[src/rtl/latch_write_arbiter_pkg.sv]
// Shared definitions for the latch write arbiter: FSM state codes and the
// round-robin pick function used by rr_arbiter.
package latch_ctrl_pkg;

  localparam logic [2:0] ST_IDLE  = 3'd0;
  localparam logic [2:0] ST_SETUP = 3'd1;
  localparam logic [2:0] ST_OPEN  = 3'd2;
  localparam logic [2:0] ST_HOLD  = 3'd3;
  localparam logic [2:0] ST_DONE  = 3'd4;

  localparam int unsigned RR_MAXN = 32'd32;
  localparam int          RR_IW   = $clog2(RR_MAXN);

  // Fixed-width pick so one function serves any NREQ up to RR_MAXN; only the
  // low n bits of req are searched, starting at ptr and wrapping modulo n.
  function automatic logic [RR_MAXN-1:0] rr_pick(input logic [RR_MAXN-1:0] req,
                                                 input int unsigned n,
                                                 input int unsigned ptr);
    logic [RR_MAXN-1:0] pick;
    logic               found;
    logic [RR_IW-1:0]   idx;
    pick  = '0;
    found = 1'b0;
    for (int unsigned k = 32'd0; k < RR_MAXN; k++) begin
      idx = RR_IW'((ptr + k) % n);
      if ((k < n) && !found && req[idx]) begin
        pick[idx] = 1'b1;
        found     = 1'b1;
      end else begin
        found = found;
      end
    end
    return pick;
  endfunction

endpackage

[src/rtl/latch_write_arbiter_rr_arbiter.sv]
// Round-robin arbiter: combinational one-hot pick plus the rotating priority
// pointer, which advances past the winner only when en (grant) is high.
module rr_arbiter
  import latch_ctrl_pkg::*;
#(
  parameter int NREQ = 4
) (
  input  logic            clk,
  input  logic            rst,
  input  logic [NREQ-1:0] req,
  input  logic            en,
  output logic [NREQ-1:0] pick
);

  localparam int PW = (NREQ > 1) ? $clog2(NREQ) : 1;

  logic [PW-1:0]      ptr_q;
  logic [PW-1:0]      ptr_d;
  logic [RR_MAXN-1:0] req_ext;
  logic [RR_MAXN-1:0] pick_ext;

  // Winner selection and pointer advance to the slot after the winner
  always_comb begin
    req_ext             = '0;
    req_ext[NREQ-1:0]   = req;
    pick_ext            = rr_pick(req_ext, NREQ, 32'(ptr_q));
    pick                = pick_ext[NREQ-1:0];
    ptr_d               = ptr_q;
    if (en) begin
      for (int i = 0; i < NREQ; i++) begin
        ptr_d = pick[i] ? PW'((i + 1) % NREQ) : ptr_d;
      end
    end else begin
      ptr_d = ptr_q;
    end
  end

  // Pointer register
  always_ff @(posedge clk) begin
    if (rst) begin
      ptr_q <= '0;
    end else begin
      ptr_q <= ptr_d;
    end
  end

endmodule

[src/rtl/latch_write_arbiter.sv]
// Arbitrates NREQ writers onto one transparent latch word and sequences its
// d/en pins through SETUP, OPEN and HOLD, then checks q on completion.
module latch_write_arbiter
  import latch_ctrl_pkg::*;
#(
  parameter int NREQ      = 4,
  parameter int WIDTH     = 8,
  parameter int SETUP_CYC = 1,
  parameter int EN_CYC    = 2,
  parameter int HOLD_CYC  = 1
) (
  input  logic                  clk,
  input  logic                  rst,
  input  logic [NREQ-1:0]       req,
  input  logic [NREQ*WIDTH-1:0] data_in,
  output logic [NREQ-1:0]       gnt,
  output logic [NREQ-1:0]       done,
  output logic                  err,
  output logic                  busy,
  output logic [WIDTH-1:0]      latch_d,
  output logic                  latch_en,
  input  logic [WIDTH-1:0]      latch_q
);

  localparam int MAXC_SE = (SETUP_CYC > EN_CYC) ? SETUP_CYC : EN_CYC;
  localparam int MAXC    = (MAXC_SE > HOLD_CYC) ? MAXC_SE : HOLD_CYC;
  localparam int CW      = $clog2(MAXC + 1);

  typedef logic [CW-1:0] cnt_t;

  // Counter reload values are "cycles - 1"; a phase ends when the count hits zero.
  localparam cnt_t SETUP_LD   = cnt_t'((SETUP_CYC > 0) ? SETUP_CYC - 1 : 0);
  localparam cnt_t OPEN_LD    = cnt_t'(EN_CYC - 1);
  localparam cnt_t HOLD_LD    = cnt_t'((HOLD_CYC > 0) ? HOLD_CYC - 1 : 0);
  localparam logic [2:0] FIRST_ST   = (SETUP_CYC > 0) ? ST_SETUP : ST_OPEN;
  localparam cnt_t       FIRST_LD   = (SETUP_CYC > 0) ? SETUP_LD : OPEN_LD;
  localparam logic [2:0] AFTER_OPEN = (HOLD_CYC > 0) ? ST_HOLD : ST_DONE;

  logic [2:0]       state_q, state_d;
  cnt_t             cnt_q, cnt_d;
  logic [NREQ-1:0]  gnt_q, gnt_d;
  logic [WIDTH-1:0] wd_q, wd_d;
  logic             en_q;
  logic [NREQ-1:0]  done_q;
  logic             busy_q;
  logic [NREQ-1:0]  pick;
  logic [WIDTH-1:0] wdata;
  logic             start;

  assign start = (state_q == ST_IDLE) && (|req);

  rr_arbiter #(.NREQ(NREQ)) u_rr (
    .clk  (clk),
    .rst  (rst),
    .req  (req),
    .en   (start),
    .pick (pick)
  );

  // Mux the winner's data word using the one-hot pick
  always_comb begin
    wdata = '0;
    for (int i = 0; i < NREQ; i++) begin
      wdata = pick[i] ? (wdata | data_in[i*WIDTH +: WIDTH]) : wdata;
    end
  end

  // Next-state, phase counter and grant/data capture
  always_comb begin
    state_d = state_q;
    cnt_d   = cnt_q;
    gnt_d   = gnt_q;
    wd_d    = wd_q;
    case (state_q)
      ST_IDLE: begin
        if (start) begin
          state_d = FIRST_ST;
          cnt_d   = FIRST_LD;
          gnt_d   = pick;
          wd_d    = wdata;
        end else begin
          gnt_d = '0;
        end
      end
      ST_SETUP: begin
        if (cnt_q == '0) begin
          state_d = ST_OPEN;
          cnt_d   = OPEN_LD;
        end else begin
          cnt_d = cnt_q - cnt_t'(1);
        end
      end
      ST_OPEN: begin
        if (cnt_q == '0) begin
          state_d = AFTER_OPEN;
          cnt_d   = HOLD_LD;
        end else begin
          cnt_d = cnt_q - cnt_t'(1);
        end
      end
      ST_HOLD: begin
        if (cnt_q == '0) begin
          state_d = ST_DONE;
          cnt_d   = '0;
        end else begin
          cnt_d = cnt_q - cnt_t'(1);
        end
      end
      ST_DONE: begin
        state_d = ST_IDLE;
        cnt_d   = '0;
        gnt_d   = '0;
      end
      default: begin
        state_d = ST_IDLE;
        cnt_d   = '0;
        gnt_d   = '0;
      end
    endcase
  end

  // State and registered outputs; en/done/busy are decoded from the next state
  always_ff @(posedge clk) begin
    if (rst) begin
      state_q <= ST_IDLE;
      cnt_q   <= '0;
      gnt_q   <= '0;
      wd_q    <= '0;
      en_q    <= 1'b0;
      done_q  <= '0;
      busy_q  <= 1'b0;
    end else begin
      state_q <= state_d;
      cnt_q   <= cnt_d;
      gnt_q   <= gnt_d;
      wd_q    <= wd_d;
      en_q    <= (state_d == ST_OPEN);
      done_q  <= (state_d == ST_DONE) ? gnt_d : '0;
      busy_q  <= (state_d != ST_IDLE);
    end
  end

  // Readback compare must see latch_q in the DONE cycle itself
  assign err      = (state_q == ST_DONE) && (latch_q != wd_q);
  assign gnt      = gnt_q;
  assign done     = done_q;
  assign busy     = busy_q;
  assign latch_d  = wd_q;
  assign latch_en = en_q;

endmodule

[config.mk]
export PLATFORM = ihp-sg13g2
export DESIGN_NAME = latch_write_arbiter
export DESIGN_NICKNAME = d
export VERILOG_FILES = /design/src/rtl/latch_write_arbiter_pkg.sv /design/src/rtl/latch_write_arbiter_rr_arbiter.sv /design/src/rtl/latch_write_arbiter.sv
export SDC_FILE = /design/constraint.sdc
export NUM_CORES = 1
export LEC_CHECK = 0
export BUFFER_PORTS_ARGS = -buffer_cell sg13g2_buf_2
export CAP_MARGIN = 20
export CORE_MARGIN = 20
export CORE_UTILIZATION = 40
export CTS_BUF_LIST = sg13g2_buf_16
export CTS_CLUSTER_DIAMETER = 30
export DETAILED_ROUTE_END_ITERATION = 6
export GPL_TIMING_DRIVEN = 0
export PLACE_DENSITY = 0.73
export SETUP_SLACK_MARGIN = 0.4
export SLEW_MARGIN = 30
export SYNTH_ARGS = -nofsm -noshare
export SYNTH_HDL_FRONTEND = slang
export SYNTH_HIERARCHICAL = 1
export SYNTH_SLANG_ARGS = --single-unit
[constraint.sdc]
create_clock -name clk -period 1.2 [get_ports clk]
set_input_delay 0.06 -clock clk [delete_from_list [all_inputs] [get_ports clk]]
set_output_delay 0.06 -clock clk [all_outputs]
set_load 0.02 [all_outputs]
==> results of run 1 <==
==> how the worst min path moves through the flow <==
stage,cells after the start,from,slack [ns],to
3_5_place_dp,2,rst,0.20,u_rr/ptr_q[1]
4_1_cts,2,rst,0.05,u_rr/ptr_q[1]
6_report,2,rst,0.06,u_rr/ptr_q[1]
5_1_grt,2,rst,0.06,u_rr/ptr_q[1]
2_1_floorplan,1,rst,0.12,u_rr/ptr_q[1]
3_3_place_gp,2,rst,0.19,u_rr/ptr_q[1]
==> timing repair <==
item                       4_1_cts  5_1_grt
setup endpoints to repair       25       24
pin swaps                       22       28
resized for setup               37       26
setup buffers                   19       10
hold buffers                     0        0
==> cell type report <==
type                    instances  area (µm²)  area share
plain buffers                  12       179.6     0.04038
flip-flops and latches         25        1236      0.2777
tie cells                      25       181.4     0.04078
repair buffers                104        1159      0.2606
multi-input cells             122        1404      0.3157
clock buffers                   5       226.8     0.05098
clock inverters                 3       16.33    0.003670
inverters                       7       45.36     0.01020
==> worst reg2reg max path: cells and delay by family (launching register included) <==
family          cells  stage delay (ns)
buf+inv             4             0.31
compound gates      3             0.34
flops               1             0.23
simple gates        2             0.17
==> flip-flops by register name (all words and copies together), names as in the netlist <==
register    flops
u_rr/ptr_q      2
busy            1
latch_d         8
state_q         3
done            4
latch_en        1
cnt_q           2
gnt             4
==> kinds of logic (layout without fill, tap and decap cells) <==
logic type / count (synthesis) / in the layout
AO/OA/AOI/OAI: 47 / 47
multiplexers: 2 / 2
flip-flops: 25 / 25
other: 2 / 25
buffers and inverters: 19 / 131
AND/OR/NAND/NOR: 65 / 65
XOR/XNOR: 8 / 8
==> power by group <==
group          internal (µW)  switching, µW
logic                    454            404
registers               1280           58.2
clock network            614            258
==> layer usage <==
layer	wire length [µm]	share of wire	vias to the layer above	GRT usage
Metal1	-	-	887	-
Metal2	3903	0.50	800	0.1632
Metal3	3587	0.46	59	0.1072
Metal4	352	0.045	0	0.001545
Metal5	0	0	-	0
==> per-stage QoR <==
| stage | hold slack (ns) | setup TNS, ns | std cells | instance area [µm²] | utilization |
|---|---|---|---|---|---|
| 2_1_floorplan | 0.1157 | 0 | 191 | 2910 | - |
| 3_3_place_gp | 0.1949 | 0 | 255 | 3491 | 0.5358 |
| 3_5_place_dp | 0.1979 | -1.105 | 266 | 3571 | 0.5480 |
| 4_1_cts | 0.05256 | 0 | 293 | 4159 | 0.6383 |
| 5_1_grt | 0.05863 | -0.08421 | 303 | 4449 | 0.6828 |
| 6_report | 0.06089 | 0 | 303 | 4449 | 0.6828 |
==> placed cells by master (no fill, tap or decap), drive strengths merged, types with 8 or more instances in the layout <==
cell / count
a21oi: 20
a22oi: 16
and4: 8
buf: 121
dfrbpq: 25
inv: 10
nor3: 13
tiehi: 25
xor2: 8
==> impl_metrics.csv, run 1 <==
group,metric,value,unit
outcome,status,"complete, no violations",
detailed_routing,vias,1746,
setup_path,worst_setup_path_end_kind,"register",
job,drv_cap,0,
synth,yosysSeqAreaShare,0.4489,
synth,synth_area_leaders,"dfrbpq_1 (45%), a21oi_1 (6.7%), a22oi_1 (6.4%), and4_1 (4.3%), xor2_1 (4.3%)",
synth,syn_area,2729,µm²
synth,synth_compound_area_frac,0.1847,
die,core.rowCount,21,
setup_path,critPathCapture,"latch_d[5]",
detailed_routing,routedWlPerCell,25.88,µm
cts,clkSinkCount,25,
global_routing,globalRouteOverflowTotal,0,
global_routing,grt_antenna_before_repair,0,
setup_path,startpoint_type,"register",
cts,clk_latency,0.14,ns
setup_path,cp.depth,9,
power_and_ir_drop,power_density,689.1,nW/µm²
synth,synth.area.mux_share,0.01330,
detailed_routing,drcViolationCount,0,
die,die_h,122.6,µm
placement,dp_hpwl,5582,µm
cts,cts_tree,"done",
timing,hold_viol,0,
setup_path,cp_slowest_cell,"dfrbpq_2",
die,taps,0,
die,ios,65,
cts,cts_made_buffers,5,
synth,yosysMostFrequentCell,"dfrbpq_1",
synth,synth_xor_area_frac,0.04256,
placement,placement.io_buffers,64,
synth,synthSimpleGateAreaFrac,0.2361,
finish,antenna_cells,0,
timing,slew_headroom,0.9071,
setup_path,arrival,1.19,ns
power_and_ir_drop,power.total,3066,µW
die,core-area,6516,µm²
setup_path,crit_path_frequent_cell,"buf_2",
synth,synthTopCellsByCount,"dfrbpq_1 (25), a21oi_1 (20), a22oi_1 (16), nor3_1 (12)",
power_and_ir_drop,ir_drop,3942,µV
setup_path,path_class,"reg2reg",
timing,fin_worst_skew,0.002853,ns
synth,synth.avg_cell_area,16.24,µm²
cts,htreeDepth,2,
synth,ys_types,31,
cts,clockRootBuffer,"buf_16",
setup_path,path_buf_inv,4,
global_routing,grt_pass1_vias,1747,
timing,setup_viol,0,
setup_path,reg2reg_slack,0.02,ns
setup_path,cpPeakStageDelay,0.23,ns
setup_path,crit_chain,"inv_4 > a21o_1 > a221oi_1 > buf_2 > buf_1 > buf_2 > a22oi_1 > and4_1 > nor3_2",
die,start_util,0.4188,
setup_path,r2r_end,"latch_d[5]",
setup_path,startpoint,"u_rr/ptr_q[1]",
synth,synthCells,168,
timing,period_needed,1.183,ns
setup_path,worstPathRequired,1.21,ns
detailed_routing,drt-total-wl,7843,µm
finish,fill_cells,305,
setup_path,reg2reg_from,"u_rr/ptr_q[1]",
timing,worst_pin_slew,0.2329,ns
timing,slew_violations,0,
setup_path,r2r_cells,9,
detailed_routing,firstDrtPassIters,4,
finish,drive_gt1_frac,0.4125,
timing,post-route-period-util,0.9862,
synth,synthFlopType,"dfrbpq_1",
synth,yosysTopAreaCell,"dfrbpq_1",
global_routing,grt_max_degree,9,
placement,dp_slack,-0.1750,ns
synth,yosysTopAreaCellShare,0.4489,
detailed_routing,via_per_inst,5.762,
die,die_w,122.6,µm
placement,gp_congestion,0.6021,
setup_path,critical_path.top_delay_family,"compound AO/OA/AOI/OAI gates",
finish,areaGrowthSynthToFinish,63.03,%
worst_hold_path,worst_hold_path_type,"in2reg",
power_and_ir_drop,leakage,0.1685,µW
cts,path_clk_slew,0.02,ns
synth,synth_comb_area_leader,"simple AND/OR/NAND/NOR gates",
timing,rsz0062_at_grt,"yes",
synth,synth-seq-cells,25,
cts,ctsLongestPathBuffers,2,
die,die_area,15030,µm²
global_routing,track_usage,0.06623,
synth,yosys_warnings,4,
timing,setup_ws,0.01650,ns
global_routing,grt_pass1_wl,11330,µm
finish,num-nets-final,348,
timing,drv_fanout,0,
setup_path,worstPathMaxFanout,7,
detailed_routing,ant_nets,0,
detailed_routing,drtIter0Drc,102,
timing,clock.fmax,0.8450,GHz
Power figures use the tool's default switching activity.
==> run 2, diff against run 1 <==
--- a/config.mk
+++ b/config.mk
@@ -5,6 +5,7 @@
 export SDC_FILE = /design/constraint.sdc
 export NUM_CORES = 1
 export LEC_CHECK = 0
+export ABC_AREA = 1
 export BUFFER_PORTS_ARGS = -buffer_cell sg13g2_buf_2
 export CAP_MARGIN = 20
 export CORE_MARGIN = 20
@@ -13,7 +14,7 @@
 export CTS_CLUSTER_DIAMETER = 30
 export DETAILED_ROUTE_END_ITERATION = 6
 export GPL_TIMING_DRIVEN = 0
-export PLACE_DENSITY = 0.73
+export PLACE_DENSITY = 0.71
 export SETUP_SLACK_MARGIN = 0.4
 export SLEW_MARGIN = 30
 export SYNTH_ARGS = -nofsm -noshare
==> impl_metrics.csv, run 2 <==
group,metric,value,unit
cts,htreeDepth,2,
global_routing,grt_max_degree,9,
setup_path,worstPathRequired,1.21,ns
synth,synthCells,256,
die,die_h,130.6,µm
cts,clkSinkCount,25,
synth,synth_compound_area_frac,0.07186,
synth,synth_xor_area_frac,0.03096,
setup_path,crit_path_frequent_cell,"nand2_2",
detailed_routing,drtIter0Drc,142,
outcome,status,"finished, violations left",
setup_path,critical_path.top_delay_family,"simple AND/OR/NAND/NOR gates",
power_and_ir_drop,power_density,1184,nW/µm²
detailed_routing,drcViolationCount,0,
synth,synthSimpleGateAreaFrac,0.4362,
timing,drv_fanout,0,
synth,synth_area_leaders,"dfrbpq_1 (37%), nand2_1 (17%), nor2_1 (6.6%), nand3_1 (5.3%), a21oi_1 (4.7%)",
global_routing,grt_antenna_before_repair,0,
synth,yosysTopAreaCell,"dfrbpq_1",
synth,yosysTopAreaCellShare,0.3731,
setup_path,worst_setup_path_end_kind,"register",
synth,yosysMostFrequentCell,"nand2_1",
timing,rsz0062_at_grt,"yes",
setup_path,cp_slowest_cell,"dfrbpq_2",
setup_path,cpPeakStageDelay,0.19,ns
placement,dp_hpwl,6066,µm
finish,final_cell_mix,"buf_2 (68), nand2_1 (53), nand2_2 (35)",
detailed_routing,routedWlPerCell,21.18,µm
die,core-area,7845,µm²
detailed_routing,ant_nets,0,
finish,largest_register_ffs,8,
setup_path,worstPathMaxFanout,8,
timing,setup_ws,-0.3576,ns
cts,ctsLongestPathBuffers,2,
global_routing,grt_pass1_wl,12520,µm
setup_path,crit_chain,"buf_16 > buf_16 > nor2_2 > nor2_2 > nand2_2 > nand2_2 > nand2_2 > nor2_1 > nor2b_1 > nand2_2 > nor2b_2 > inv_2 > buf_8 > buf_16 > nand2_1 > nand4_1 > nor2_1 > nor2_1",
timing,setup-tns-final,-5.045,ns
synth,synthTopCellsByCount,"nand2_1 (75), nor2_1 (30), dfrbpq_1 (25), nand3_1 (19), a21oi_1 (17)",
timing,slew_violations,0,
setup_path,path_class,"reg2reg",
timing,post-route-period-util,1.298,
timing,clock.fmax,0.6420,GHz
die,die_area,17050,µm²
finish,mostFrequentLayoutCell,"buf_2",
setup_path,startpoint_type,"register",
synth,synth-seq-cells,25,
detailed_routing,drt-total-wl,8240,µm
cts,path_clk_slew,0.02,ns
power_and_ir_drop,ir_drop,10480,µV
finish,areaGrowthSynthToFinish,57.16,%
power_and_ir_drop,leakage,0.2154,µW
die,die_w,130.6,µm
cts,clk_latency,0.13,ns
finish,drive_gt1_frac,0.4524,
timing,slew_headroom,0.9228,
die,start_util,0.4184,
cts,cts_tree,"done",
placement,gp_congestion,0.5130,
worst_hold_path,worst_hold_path_type,"in2reg",
synth,synthFlopType,"dfrbpq_1",
global_routing,globalRouteOverflowTotal,0,
synth,syn_area,3282,µm²
detailed_routing,vias,2043,
synth,yosysSeqAreaShare,0.3731,
timing,setup_viol,18,
global_routing,grt_pass1_vias,1989,
timing,hold_viol,0,
timing,period_needed,1.558,ns
finish,num-nets-final,434,
outcome,failed_checks,"setup timing",
job,drv_cap,0,
die,taps,0,
setup_path,arrival,1.57,ns
detailed_routing,via_per_inst,5.252,
detailed_routing,firstDrtPassIters,4,
synth,yosys_warnings,4,
global_routing,track_usage,0.06406,
setup_path,path_buf_inv,5,
cts,clockRootBuffer,"buf_16",
finish,antenna_cells,0,
synth,ys_types,26,
timing,worst_pin_slew,0.1935,ns
die,ios,65,
cts,cts_made_buffers,5,
cts,ctsHoldBuffers,0,
timing,fin_worst_skew,0.001506,ns
synth,synth.avg_cell_area,12.82,µm²
die,core.rowCount,23,
timing,hold_ws,0.06944,ns
synth,synth_comb_area_leader,"simple AND/OR/NAND/NOR gates",
placement,placement.io_buffers,64,
synth,synth.area.mux_share,0,
run 2: cell types whose count changed after synthesis, moves of 12 or more:
cell / change
a22oi_1: -16
nand2_1: +69
nand2_2: +13
nand3_1: +12
nor2_1: +25
run 2: cells by family (layout without fill, tap and decap cells):
logic type                count (synthesis)  in the layout
AOI/OAI and AO/OA                        26             26
xor gates and xnor gates                  7              7
buffers and inverters                    24            134
DFF                                      25             25
other                                     2             25
and+or+nand+nor                         172            172
run 2: power breakdown:
group	switching (µW)	total [µW]	internal, µW
clock network	237	851	614
logic	1740	3640	1900
registers	117	1620	1500
run 2: metal layers:
metal,track usage,routed length [µm]
Metal5,0,0
Metal4,0.002480,292
Metal3,0.08095,2669
Metal2,0.1877,5278
run 2: worst paths after layout:
path	start	endpoint	slack [ns]	cells past startpoint
setup / recovery	u_rr/ptr_q[0]	latch_d[4]	-0.36	18
hold reg to reg	cnt_q[1]	cnt_q[1]	0.32	2
setup reg to reg	u_rr/ptr_q[0]	latch_d[4]	-0.36	18
hold / removal	rst	gnt[3]	0.07	2
run 2: metrics by stage:
step / cell area [µm²] / std cells / worst slack [ns] / power, µW / util
after floorplan: 3527 / 279 / -0.03789 / 3451 / -
after global placement: 4108 / 343 / -0.2038 / 3980 / 0.5236
after detailed placement: 4188 / 354 / -0.6327 / 4082 / 0.5338
after CTS: 4977 / 379 / -0.2581 / 5769 / 0.6344
after global routing: 5158 / 389 / -0.4765 / 6456 / 0.6575
final: 5158 / 389 / -0.3576 / 6108 / 0.6575
run 2: what timing repair did:
| action | CTS | global route |
|---|---|---|
| cloned | 0 | 0 |
| endpoints found under the setup margin | 25 | 24 |
| pin swaps | 36 | 26 |
| resized for setup | 70 | 21 |
| setup buffers | 17 | 10 |
run 2: cell type report:
class / count / area (µm²)
Fill cell: 396 / 2687
Inverter: 16 / 123.4
Multi-Input combinational cell: 205 / 1954
Clock buffer: 5 / 226.8
Buffer: 8 / 217.7
Clock inverter: 3 / 16.33
Sequential cell: 25 / 1243
Timing Repair Buffer: 102 / 1196
Tie cell: 25 / 181.4
==> run 3, diff against run 2 <==
--- a/config.mk
+++ b/config.mk
@@ -9,12 +9,12 @@
 export BUFFER_PORTS_ARGS = -buffer_cell sg13g2_buf_2
 export CAP_MARGIN = 20
 export CORE_MARGIN = 20
-export CORE_UTILIZATION = 40
+export CORE_UTILIZATION = 33
 export CTS_BUF_LIST = sg13g2_buf_16
 export CTS_CLUSTER_DIAMETER = 30
 export DETAILED_ROUTE_END_ITERATION = 6
 export GPL_TIMING_DRIVEN = 0
-export PLACE_DENSITY = 0.71
+export PLACE_DENSITY = 0.61
 export SETUP_SLACK_MARGIN = 0.4
 export SLEW_MARGIN = 30
 export SYNTH_ARGS = -nofsm -noshare
==> impl_metrics.csv, run 3 (synthesis gave the netlist of run 2 again) <==
group,metric,value,unit
timing,worst_pin_slew,0.2031,ns
detailed_routing,via_per_inst,4.982,
die,taps,0,
worst_hold_path,hold_path.startpoint,"rst",
job,drv_cap,0,
global_routing,grt_pass1_vias,2047,
detailed_routing,routed.top_layer,"Metal4",
detailed_routing,routedWlPerCell,21.64,µm
finish,drive_gt1_frac,0.4160,
die,die_h,139.7,µm
timing,post-route-period-util,1.273,
cts,clockRootBuffer,"buf_16",
outcome,failed_checks,"setup timing",
power_and_ir_drop,power.total,6118,µW
finish,final_area,5184,µm²
power_and_ir_drop,ir_drop,31570,µV
setup_path,path_buf_inv,6,
die,die_w,139.7,µm
cts,cts_tree,"done",
timing,hold_viol,0,
setup_path,worstPathMaxFanout,8,
die,die_area,19520,µm²
placement,placement.io_buffers,64,
cts,htreeDepth,2,
finish,fin_cells,399,
die,core-area,9390,µm²
die,start_util,0.3496,
detailed_routing,drcViolationCount,0,
timing,rsz0062_at_grt,"yes",
setup_path,cp_slowest_cell,"dfrbpq_2",
timing,drv_fanout,0,
setup_path,reg2reg_slack,-0.33,ns
setup_path,arrival,1.54,ns
cts,clk_latency,0.14,ns
global_routing,grt_max_degree,9,
power_and_ir_drop,power_density,1180,nW/µm²
die,ios,65,
finish,antenna_cells,0,
setup_path,startpoint,"u_rr/ptr_q[0]",
detailed_routing,vias,1988,
timing,setup_ws,-0.3270,ns
timing,period_needed,1.527,ns
worst_hold_path,worst_hold_path_type,"in2reg",
detailed_routing,firstDrtPassIters,4,
setup_path,crit_chain,"buf_16 > buf_16 > nand2_2 > inv_2 > nor2_2 > nand2_2 > nand2_2 > nand2_2 > nor2_1 > nor2b_1 > nand2_1 > nor2b_2 > inv_2 > buf_8 > buf_8 > nand2_1 > nand4_1 > nor2_1 > nor2_1",
detailed_routing,drtIter0Drc,84,
placement,dp_hpwl,6678,µm
cts,cts_made_buffers,5,
setup_path,worst_setup_path_end_kind,"register",
detailed_routing,wl_metal4,96,µm
cts,ctsLongestPathBuffers,2,
setup_path,worstPathRequired,1.22,ns
finish,mostFrequentLayoutCell,"buf_2",
finish,num-nets-final,444,
finish,largest_register_ffs,8,
global_routing,globalRouteOverflowTotal,0,
detailed_routing,ant_nets,0,
placement,dp_slack,-0.6374,ns
placement,gp_congestion,0.5148,
timing,slew_headroom,0.9190,
setup_path,critical_path.top_delay_family,"simple AND/OR/NAND/NOR gates",
global_routing,track_usage,0.05916,
setup_path,reg2reg_from,"u_rr/ptr_q[0]",
placement,dpl-instance-area,4188,µm²
setup_path,path_class,"reg2reg",
detailed_routing,wl_metal3,3189,µm
global_routing,grt_pass1_wl,12990,µm
placement,dp_cells,354,
die,core.rowCount,25,
global_routing,grt_antenna_before_repair,0,
setup_path,startpoint_type,"register",
finish,final_cell_mix,"buf_2 (66), nand2_1 (64), buf_1 (34)",
timing,slew_violations,0,
finish,areaGrowthSynthToFinish,57.93,%
setup_path,crit_path_frequent_cell,"nand2_2",
finish,fill_cells,561,
timing,fin_worst_skew,0.001403,ns
timing,setup_viol,18,
cts,path_clk_slew,0.02,ns
outcome,status,"finished, violations left",
timing,clock.fmax,0.6549,GHz
finish,fin_util,0.5521,
cts,clkSinkCount,25,
detailed_routing,drt-total-wl,8636,µm
detailed_routing,wl_metal2,5350,µm
setup_path,cpPeakStageDelay,0.20,ns
power_and_ir_drop,leakage,0.3007,µW
==> run 3: changes by cell type in the layout (fill, tap and decap cells not counted), moves of 2 or more <==
cell | previous run | this run
nand2_2 | 35 | 24
nor2_2 | 9 | 7
nor2_1 | 24 | 26
dfrbpq_2 | 10 | 13
nand2_1 | 53 | 64
buf_2 | 68 | 66
inv_4 | 2 | 4
dfrbpq_1 | 15 | 12
a21oi_2 | 10 | 13
inv_2 | 7 | 5
a21oi_1 | 7 | 4
buf_1 | 22 | 34
==> run 3: layer usage <==
metal / vias to the layer above / GRT usage
Metal3: 16 / 0.07963
Metal2: 872 / 0.1685
Metal4: 0 / 0
Metal5: - / 0
Metal1: 1100 / -
==> run 3: final timing paths <==
| path | endpoint | cells past startpoint |
|---|---|---|
| worst max-delay path | latch_d[3] | 19 |
| worst max register to register | latch_d[3] | 19 |
| worst min-delay path | gnt[1] | 2 |
| worst min register to register | cnt_q[1] | 2 |
==> run 3: cell type report <==
cell class,count,area [µm²],share of cell area
Clock inverter,3,16.33,0.003150
Inverter,16,130.6,0.02520
Sequential cell,25,1248,0.2408
Buffer,8,217.7,0.04200
Multi-Input combinational cell,205,1920,0.3703
Timing Repair Buffer,112,1243,0.2398
Tie cell,25,181.4,0.03500
Clock buffer,5,226.8,0.04375
==> run 3: repair_timing <==
action                                  4_1_cts  5_1_grt
gates resized for setup                      61       21
pin swaps                                    30       22
endpoints found under the setup margin       26       24
hold buffers                                  0        0
setup buffers                                28        9
==> run 3: report_power, final <==
part           switching, µW  internal (µW)
sequential               129           1510
combinational           1720           1880
clock                    260            614
==> run 3: stage by stage <==
stage                     TNS (ns)  hold slack (ns)
after floorplan            -0.2853           0.1127
after global placement      -2.267           0.2815
after detailed placement    -8.201           0.1968
after CTS                   -3.771          0.05680
after global routing        -6.275          0.05664
final                       -4.432          0.06360
